==> config.mk <==
export PLATFORM = ihp-sg13g2
export DESIGN_NAME = mux_4_to_1_rr_arbiter
export DESIGN_NICKNAME = d
export VERILOG_FILES = /design/src/rtl/mux_4_to_1_rr_arbiter.sv
export SDC_FILE = /design/constraint.sdc
export NUM_CORES = 1
export LEC_CHECK = 0
export BUFFER_PORTS_ARGS = -buffer_cell sg13g2_buf_2
export CORE_AREA = 22 22 85 88
export DETAILED_ROUTE_END_ITERATION = 10
export DIE_AREA = 0 0 107 110
export GPL_ROUTABILITY_DRIVEN = 0
export HOLD_SLACK_MARGIN = 0.08
export SYNTH_ARGS = -nofsm -noshare
export SYNTH_HDL_FRONTEND = slang
export SYNTH_SLANG_ARGS = --single-unit
==> constraint.sdc <==
create_clock -name clk -period 1.7 [get_ports clk]
set_clock_uncertainty 0.2 [all_clocks]
set_input_delay 0.17 -clock clk [delete_from_list [all_inputs] [get_ports clk]]
set_output_delay 0.17 -clock clk [all_outputs]
set_load 0.05 [all_outputs]
==> src/rtl/mux_4_to_1_rr_arbiter.sv <==
// rtl/mux_4_to_1_rr_arbiter.sv - round-robin select controller for a 4-to-1 single-bit mux
// Optional macro ARB_HOLD_LIMIT_EN enables the HOLD_MAX forced-rotation limit.
module mux_4_to_1_rr_arbiter #(
  parameter int HOLD_MAX = 4
) (
  input  logic       clk,
  input  logic       rst,
  input  logic [3:0] req,
  input  logic [3:0] i,
  output logic [1:0] sel,
  output logic [3:0] grant,
  output logic       gnt_valid,
  output logic       out
);

  typedef enum logic {IDLE, GRANT} state_t;

  state_t     state_q, state_d;
  logic [1:0] sel_q, sel_d;
  logic [3:0] grant_q, grant_d;
  logic       gnt_valid_q, gnt_valid_d;
  logic [1:0] ptr_q, ptr_d;
`ifdef ARB_HOLD_LIMIT_EN
  logic [3:0] cnt_q, cnt_d;
`endif

  logic [2:0] any_win;
  logic [2:0] oth_win;
  logic       take;
  logic [1:0] take_idx;

  // Returns {found, index}: first set bit of r scanning start, start+1, ... mod 4.
  function automatic logic [2:0] rr_search(input logic [3:0] r, input logic [1:0] start);
    logic [2:0] res;
    logic [1:0] idx;
    res = 3'b000;
    for (int j = 3; j >= 0; j--) begin
      idx = start + 2'(j);
      if (r[idx]) res = {1'b1, idx};
    end
    return res;
  endfunction

  always_ff @(posedge clk or posedge rst) begin
    if (rst) begin
      state_q     <= IDLE;
      sel_q       <= 2'd0;
      grant_q     <= 4'b0000;
      gnt_valid_q <= 1'b0;
      ptr_q       <= 2'd0;
`ifdef ARB_HOLD_LIMIT_EN
      cnt_q       <= 4'd0;
`endif
    end else begin
      state_q     <= state_d;
      sel_q       <= sel_d;
      grant_q     <= grant_d;
      gnt_valid_q <= gnt_valid_d;
      ptr_q       <= ptr_d;
`ifdef ARB_HOLD_LIMIT_EN
      cnt_q       <= cnt_d;
`endif
    end
  end

  always_comb begin
    state_d     = state_q;
    sel_d       = sel_q;
    grant_d     = grant_q;
    gnt_valid_d = gnt_valid_q;
    ptr_d       = ptr_q;
`ifdef ARB_HOLD_LIMIT_EN
    cnt_d       = cnt_q;
`endif
    take        = 1'b0;
    take_idx    = 2'd0;
    any_win     = rr_search(req, ptr_q);
    // Handover search skips the current owner and starts just past it.
    oth_win     = rr_search(req & ~(4'b0001 << sel_q), sel_q + 2'd1);

    case (state_q)
      IDLE: begin
        if (any_win[2]) begin
          take     = 1'b1;
          take_idx = any_win[1:0];
        end
      end
      GRANT: begin
        if (!req[sel_q]) begin
          if (oth_win[2]) begin
            take     = 1'b1;
            take_idx = oth_win[1:0];
          end else begin
            state_d     = IDLE;
            grant_d     = 4'b0000;
            gnt_valid_d = 1'b0;
          end
`ifdef ARB_HOLD_LIMIT_EN
        end else if ((cnt_q == 4'(HOLD_MAX)) && oth_win[2]) begin
          take     = 1'b1;
          take_idx = oth_win[1:0];
        end else if (cnt_q != 4'(HOLD_MAX)) begin
          cnt_d = cnt_q + 4'd1;
`endif
        end
      end
      default: state_d = IDLE;
    endcase

    if (take) begin
      state_d     = GRANT;
      sel_d       = take_idx;
      grant_d     = 4'b0001 << take_idx;
      gnt_valid_d = 1'b1;
      ptr_d       = take_idx + 2'd1;
`ifdef ARB_HOLD_LIMIT_EN
      cnt_d       = 4'd1;
`endif
    end
  end

  always_comb begin
    sel       = sel_q;
    grant     = grant_q;
    gnt_valid = gnt_valid_q;
    out       = gnt_valid_q & i[sel_q];
  end

endmodule

==> summary.txt, run 1 <==
Run status
  – Status: completed

Logic synthesis
  – Post-synth net total: 96
  – Yosys reg bits: 10
  – Yosys cell types: 24
  – Yosys Warn Count: 1
  – Syn Std Cell Area: 1290 um2
  – Sequential area share after synthesis: 0.380
  – Cell count after synthesis: 86
  – Main flop type after synthesis: dfrbpq_1
  – Syn_area_per_cell: 15.0 um2

Clock tree
  – Clock Sinks: 10
  – CTS tree: built
  – Bufs on Longest Clock Path: 2
  – TritonCTS buffer count: 3
  – Clock latency on the worst-skew pair: 150 ps
  – H-tree depth: 1
  – Post-CTS Hold Buffers: 1
  – Setup bufs post-CTS: 0
  – PostCTS Resize Cnt: 0
  – Reg clk slew, reported paths: 50 ps
  – Clock root buffer: buf_2

Layout
  – Fill cell count: 273
  – Most common cell after layout, fill and taps aside: buf_2
  – # diodes: 0
  – Most frequent cells in the layout: buf_2 (20), dfrbpq_1 (10), a21oi_1 (9), inv_1 (8), o21ai_1 (8)
  – Layout Nets: 120
  – Share of cells above drive strength 1: 0.250
  – P&R area growth vs syn: 10.8%

Placement
  – Port buffer count: 17
  – Post-DP HPWL: 2.09 mm
  – Pre-CTS setup slack: 228 ps

Timing
  – Tcrit/Tclk final: 0.887
  – Highest clock rate: 664 MHz
  – Crit path time final: 1510 ps
  – Slew headroom: 0.877
  – PnR worst setup slack: 193 ps
  – RSZ-0062 raised after global routing: no
  – Setup TNS: 0 ps
  – Max-fanout violation count: 0
  – Fin. Hold Viols: 0
  – Endpoints failing setup: 0
  – Pins Over Slew Limit: 0
  – Worst Tran Pin Value: 309 ps

Floorplan
  – Die W: 107 um
  – Initial core utilization: 0.319
  – Die Y-Extent: 110 um
  – Std cell rows: 17
  – Die area: 11800 um2
  – Ports: 18
  – # Taps: 0
  – CORE AREA: 4040 um2

Setup path
  – Critical-path maximum fanout: 8
  – Crit. End Element: flip-flop
  – CP startpoint kind: flip-flop
  – Crit path DAT: 1340 ps
  – R2R cell count: 7
  – WS Path Type: flip-flop to flip-flop
  – Worst EP required: 1530 ps

Drt
  – WL/cell: 23.5 um
  – Via count: 669
  – Vias/cell: 6.19
  – First DRT Iteration DRCs: 67
  – Final WL: 2.54 mm
  – Drt first pass iters: 4
  – Post-route ant nets: 0
  – DRC viols: 0

Power
  – Worst VDD drop: 5200 uV
  – Static leakage: 168 nW
  – Total power draw: 1.26 mW
  – Pwr/cell area: 886 nW/um2

Global routing
  – Global-route wire length before repair: 4.09 mm
  – Antenna violations before repair: 0
  – Vias in the first global route: 674
  – Largest net degree at the start of global routing: 9
  – Total GRT Usage: 0.0313
  – GRT overflow: 0

Worst hold path
  – Hold Crit Class: flip-flop to flip-flop
  – Hold Crit Depth: 2

Flow run
  – MaxCap Viol Count: 0
==> cell families (layout without fill, tap and decap cells) <==
| logic type | Yosys count | count (layout) | synth area share |
|---|---|---|---|
| xor+xnor | 2 | 2 | 0.0225 |
| simple gates | 31 | 31 | 0.208 |
| buf+inv | 14 | 36 | 0.124 |
| mux | 2 | 2 | 0.0451 |
| compound gates | 27 | 27 | 0.220 |
| flops | 10 | 10 | 0.380 |
==> power by group <==
| part | total [mW] | internal (mW) | switching, mW |
|---|---|---|---|
| sequential | 0.536 | 0.471 | 0.0655 |
| clock | 0.0786 | 0.0350 | 0.0434 |
| combinational | 0.650 | 0.246 | 0.404 |
==> final timing paths <==
| kind | startpoint | end | slack, ps |
|---|---|---|---|
| max | sel[0] | ptr_q[1] | 190 |
| min | grant[1] | grant[1] | 80 |
| max reg2reg | sel[0] | ptr_q[1] | 190 |
| min reg2reg | grant[1] | grant[1] | 80 |
| max in group asynchronous | rst | grant[0] | 590 |
| min in group asynchronous | rst | ptr_q[0] | 420 |
==> per-stage QoR <==
stage | util | hold WS (ps) | area [um2] | std cells
4_1_cts | 0.353 | 87.1 | 1430 | 108
6_report | 0.353 | 84.9 | 1430 | 108
5_1_grt | 0.353 | 107 | 1430 | 108
3_5_place_dp | 0.343 | 74.9 | 1380 | 104
3_3_place_gp | 0.343 | 72.3 | 1380 | 104
2_1_floorplan | - | 102 | 1290 | 86
==> synth_stat cells, types with 3 or more instances <==
library cell  count  share of area
dfrbpq_1         10           0.38
a21oi_1           9          0.063
inv_1             8          0.034
o21ai_1           8          0.056
nand2_1           7          0.039
nor2_1            6          0.034
buf_8             4          0.073
a21o_1            3          0.030
a221oi_1          3          0.034
a22oi_1           3          0.025
nand2_2           3          0.025
nand2b_1          3          0.021
nor3_1            3          0.021
==> worst max-delay path, cell delays in order, from the launching register on <==
cell and delay [ps]:
dfrbpq_1 280, buf_4 160, nand2_1 70, nand4_1 90
nand2_2 90, a22oi_1 270, xnor2_1 160, o21ai_1 70
==> per-layer routing <==
| layer | wire, um | vias up | track usage |
|---|---|---|---|
| Metal5 | 0 | - | 0 |
| Metal1 | - | 353 | - |
| Metal2 | 1390 | 299 | 0.0825 |
| Metal3 | 1070 | 17 | 0.0465 |
| Metal4 | 79 | 0 | 0 |
==> flip-flops by register name (all words and copies together), names as in the netlist <==
register,flops
ptr_q,2
state_q,1
sel,2
grant,4
gnt_valid,1
==> layout make-up <==
class | instances | area (um2) | share of cell area
Clock buffer | 3 | 27.2 | 0.0191
Inverter | 9 | 50.8 | 0.0356
Multi-Input combinational cell | 62 | 639 | 0.447
Sequential cell | 10 | 490 | 0.343
Timing Repair Buffer | 24 | 221 | 0.155
Power figures use the tool's default switching activity.
==> run 2, diff against run 1 <==
--- a/config.mk
+++ b/config.mk
@@ -11,6 +11,7 @@
 export DIE_AREA = 0 0 107 110
 export GPL_ROUTABILITY_DRIVEN = 0
 export HOLD_SLACK_MARGIN = 0.08
+export RECOVER_POWER = 50
 export SYNTH_ARGS = -nofsm -noshare
 export SYNTH_HDL_FRONTEND = slang
 export SYNTH_SLANG_ARGS = --single-unit
==> summary.txt, run 2 (synthesis results as in run 1) <==
Layout
  – Max reg flops: 4
  – P&R area growth vs syn: 9.86%
  – Fill cell count: 276
  – Most frequent cells in the layout: buf_2 (13), buf_1 (12), dfrbpq_1 (10), a21oi_1 (9)
  – Layout Nets: 120
  – Share of cells above drive strength 1: 0.185
  – Fin cells: 108
  – # diodes: 0
  – Most common cell after layout, fill and taps aside: buf_2

Global routing
  – Total GRT Usage: 0.0313
  – GRT overflow: 0
  – Antenna violations before repair: 0
  – Metal2 Use GR: 0.0825
  – Global-route wire length before repair: 4.09 mm
  – GR peak layer: Metal2
  – Vias in the first global route: 674
  – Metal4 Use GR: 0
  – Largest net degree at the start of global routing: 9
  – GRT Metal3 Usage: 0.0465

Timing
  – Setup TNS: 0 ps
  – Worst Tran Pin Value: 308 ps
  – Highest clock rate: 667 MHz
  – Fin Hold WS: 83.7 ps
  – Crit path time final: 1500 ps
  – RSZ-0062 raised after global routing: no
  – Pins Over Slew Limit: 0
  – PnR worst setup slack: 200 ps
  – Tcrit/Tclk final: 0.882
  – Max-fanout violation count: 0
  – Endpoints failing setup: 0
  – Slew headroom: 0.877
  – Fin. Hold Viols: 0

Drt
  – DRC viols: 0
  – Drt first pass iters: 4
  – Vias/cell: 6.09
  – Final WL: 2.51 mm
  – First DRT Iteration DRCs: 50
  – Post-route ant nets: 0
  – Via count: 658
  – WL/cell: 23.3 um

Floorplan
  – Std cell rows: 17
  – Ports: 18
  – # Taps: 0
  – Die Y-Extent: 110 um
  – CORE AREA: 4040 um2
  – Die W: 107 um
  – Initial core utilization: 0.319
  – Die area: 11800 um2

Worst hold path
  – Hold Crit Class: flip-flop to flip-flop

Clock tree
  – Clock root buffer: buf_2
  – Clock latency on the worst-skew pair: 150 ps
  – Setup bufs post-CTS: 0
  – CTS tree: built
  – Clock Sinks: 10
  – Bufs on Longest Clock Path: 2
  – Reg clk slew, reported paths: 50 ps
  – H-tree depth: 1
  – TritonCTS buffer count: 3
  – PostCTS Resize Cnt: 0
  – Post-CTS Hold Buffers: 1

Power
  – Total power draw: 1.25 mW
  – Pwr/cell area: 881 nW/um2
  – Switching share of power: 0.409
  – Internal: 0.737 mW
  – NetSw: 0.509 mW
  – Seq pwr share: 0.428
  – Worst VDD drop: 5190 uV
  – Combinational share of power: 0.509
  – Clock power frac: 0.063
  – Static leakage: 168 nW

Placement
  – Port buffer count: 17
  – Pre-CTS setup slack: 228 ps
  – Placed cell count: 104
  – Post-DP HPWL: 2.09 mm

Setup path
  – Worst EP required: 1530 ps
  – Crit. End Element: flip-flop
  – Critical-path maximum fanout: 8
  – Crit path DAT: 1330 ps
  – CP startpoint kind: flip-flop
  – WS Path Type: flip-flop to flip-flop

Flow run
  – MaxCap Viol Count: 0

Run status
  – Status: completed
run 2: worst paths after layout:
path                           from  cells after the start        to  slack [ps]
hold / removal             grant[1]                      2  grant[1]          80
max in group asynchronous       rst                      4  grant[0]         590
setup reg to reg             sel[0]                      7  ptr_q[1]         200
setup / recovery             sel[0]                      7  ptr_q[1]         200
min in group asynchronous       rst                      3  ptr_q[0]         420
hold reg to reg            grant[1]                      2  grant[1]          80
run 2: stage by stage:
stage          utilization  area (um2)
6_report             0.350        1420
5_1_grt              0.350        1420
4_1_cts              0.353        1430
3_5_place_dp         0.343        1380
3_3_place_gp         0.343        1380
2_1_floorplan            -        1290
run 2: final cells by class:
cell class,count,area (um2),share of cell area
Sequential cell,10,490,0.346
Inverter,9,50.8,0.0359
Timing Repair Buffer,24,209,0.147
Clock buffer,3,27.2,0.0192
Multi-Input combinational cell,62,639,0.451
run 2: critical path, cell delays in order, from the launching register on:
cell      delay, ps
dfrbpq_1        270
buf_4           160
inv_2            40
a221oi_1        150
a21oi_1          60
a22oi_1         270
xnor2_1         160
o21ai_1          70
run 2: layer usage:
layer | vias up | routed length (um)
Metal2 | 289 | 1410
Metal4 | 0 | 50
Metal5 | - | 0
Metal3 | 15 | 1050
Metal1 | 354 | -
run 2: power groups by stage:
stage	logic [mW]	clock network, mW	registers, mW
6_report	0.635	0.0786	0.534
5_1_grt	0.705	0.0871	0.542
4_1_cts	0.656	0.0813	0.537
3_5_place_dp	0.651	0	0.541
3_3_place_gp	0.645	0	0.539
2_1_floorplan	0.453	0	0.643
==> run 3, diff against run 2 <==
==> constraint.sdc (replaced) <==
create_clock -name clk -period 1.3 [get_ports clk]
set_clock_uncertainty 0.2 [all_clocks]
set_input_delay 0.13 -clock clk [delete_from_list [all_inputs] [get_ports clk]]
set_output_delay 0.13 -clock clk [all_outputs]
set_load 0.05 [all_outputs]
==> summary.txt, run 3 (synthesis results as in run 1) <==
Layout
  – Most common cell after layout, fill and taps aside: buf_1
  – Final core occ: 0.405
  – Fin cells: 129
  – Layout Nets: 140
  – # diodes: 0
  – P&R area growth vs syn: 27.0%
  – Share of cells above drive strength 1: 0.264
  – Max reg flops: 4
  – Most frequent cells in the layout: buf_1 (23), buf_2 (20)

Placement
  – Placed cell count: 113
  – Pre-CTS setup slack: -69.7 ps
  – Post-DP HPWL: 2.26 mm
  – Port buffer count: 17

Timing
  – Crit path time final: 1320 ps
  – Max-fanout violation count: 0
  – Tcrit/Tclk final: 1.01
  – Endpoints failing setup: 5
  – RSZ-0062 raised after global routing: yes
  – Worst Tran Pin Value: 247 ps
  – Slew headroom: 0.901
  – Pins Over Slew Limit: 0
  – Highest clock rate: 760 MHz
  – Setup TNS: -52.1 ps
  – PnR worst setup slack: -15.6 ps
  – Fin. Hold Viols: 0

Setup path
  – Reg2reg start: sel[0]
  – Worst path depth: 8
  – R2r setup slk: -20 ps
  – Critical-path maximum fanout: 7
  – CP delay by family, top: compound AO/OA/AOI/OAI gates
  – R2R cell count: 8
  – Crit path DAT: 1150 ps
  – Worst path bufs/invs: 2
  – CP Cell Sequence: buf_8, nor2_1, a21o_1, a221oi_1, buf_2, a21oi_2, xnor2_1, o21ai_1
  – CP startpoint kind: flip-flop
  – Worst EP required: 1130 ps
  – Crit. End Element: flip-flop
  – Critical path's largest stage delay: 240 ps
  – WS Path Type: flip-flop to flip-flop
  – R2r endpoint: ptr_q[1]
  – CP max-delay cell: dfrbpq_2

Clock tree
  – H-tree depth: 1
  – Clock latency on the worst-skew pair: 160 ps
  – CTS tree: built
  – TritonCTS buffer count: 3
  – Bufs on Longest Clock Path: 2
  – Clock root buffer: buf_2
  – Clock Sinks: 10
  – Reg clk slew, reported paths: 60 ps

Drt
  – First DRT Iteration DRCs: 55
  – Via count: 728
  – Vias/cell: 5.64
  – Drt first pass iters: 4
  – Post-route ant nets: 0
  – DRC viols: 0
  – WL/cell: 23.0 um
  – Final WL: 2.97 mm

Power
  – Seq pwr share: 0.371
  – Worst VDD drop: 9690 uV
  – Total power draw: 1.89 mW
  – Switching share of power: 0.398
  – Static leakage: 153 nW
  – Pwr/cell area: 1160 nW/um2
  – Combinational share of power: 0.569
  – NetSw: 0.752 mW
  – Internal: 1.14 mW
  – Clock power frac: 0.061

Floorplan
  – Die Y-Extent: 110 um
  – Ports: 18
  – CORE AREA: 4040 um2
  – Initial core utilization: 0.319
  – Std cell rows: 17
  – Die area: 11800 um2
  – # Taps: 0
  – Die W: 107 um

Run status
  – Failing checks: setup timing
  – Status: complete, but fails checks

Global routing
  – Vias in the first global route: 756
  – Total GRT Usage: 0.0373
  – Largest net degree at the start of global routing: 9
  – Global-route wire length before repair: 4.84 mm
  – Antenna violations before repair: 0
  – GRT overflow: 0

Flow run
  – MaxCap Viol Count: 0

Worst hold path
  – Worst hold endpoint: grant[3]
  – Hold Crit Depth: 2
  – Hold_sp: grant[3]
  – Hold Crit Class: flip-flop to flip-flop
==> run 3: cell types whose count changed in the layout (fill, tap and decap cells not counted), moves of 2 or more <==
cell,delta
dfrbpq_2,+2
buf_1,+11
dfrbpq_1,-2
buf_2,+7
==> run 3: cell type report <==
class                           instances  area, um2
Clock buffer                            4       34.5
Fill cell                             285       2400
Inverter                                9       54.4
Multi-Input combinational cell         62        655
Sequential cell                        10        494
Timing Repair Buffer                   44        399
==> run 3: power by group through the flow <==
stage               registers [mW]  clock network, mW  logic [mW]
floorplan                    0.847                  0       0.596
global placement             0.705                  0       0.930
detailed placement           0.709                  0       0.945
CTS                          0.699              0.120        1.05
global route                 0.717              0.129        1.18
finish                       0.701              0.115        1.08
==> run 3: how the worst max path moves through the flow <==
stage               endpoint  slack, ps  startpoint
floorplan           ptr_q[1]         -9      sel[0]
global placement    grant[0]         20      sel[0]
detailed placement  ptr_q[1]        -70      sel[0]
CTS                 grant[0]        -20      sel[0]
global route          sel[0]       -120      sel[0]
finish              ptr_q[1]        -20      sel[0]
==> run 3: per-layer routing <==
metal,vias to the layer above,share of wire,track usage,wire length (um)
Metal1,394,-,-,-
Metal2,311,0.58,0.100,1730
Metal3,23,0.39,0.0538,1170
Metal4,0,0.023,0,68
Metal5,-,0,0,0
==> run 3: metrics by stage <==
step                instance area [um2]  hold WS [ps]
finish                             1640          88.2
floorplan                          1300          62.2
CTS                                1610          94.2
detailed placement                 1470          78.7
global route                       1640           110
global placement                   1470          78.6
==> run 3: tightest hold or removal path, stage by stage (launching register included) <==
cell      delay, ps
dfrbpq_1        190
nand2_1          30
o21ai_1          40
==> run 3: repair_timing <==
item	4_1_cts	5_1_grt
cloned	0	0
pin swaps	9	4
hold buffers	2	0
setup endpoints to repair	5	10
hold endpoints to repair	5	0
setup buffers	7	3
resized for setup	6	4
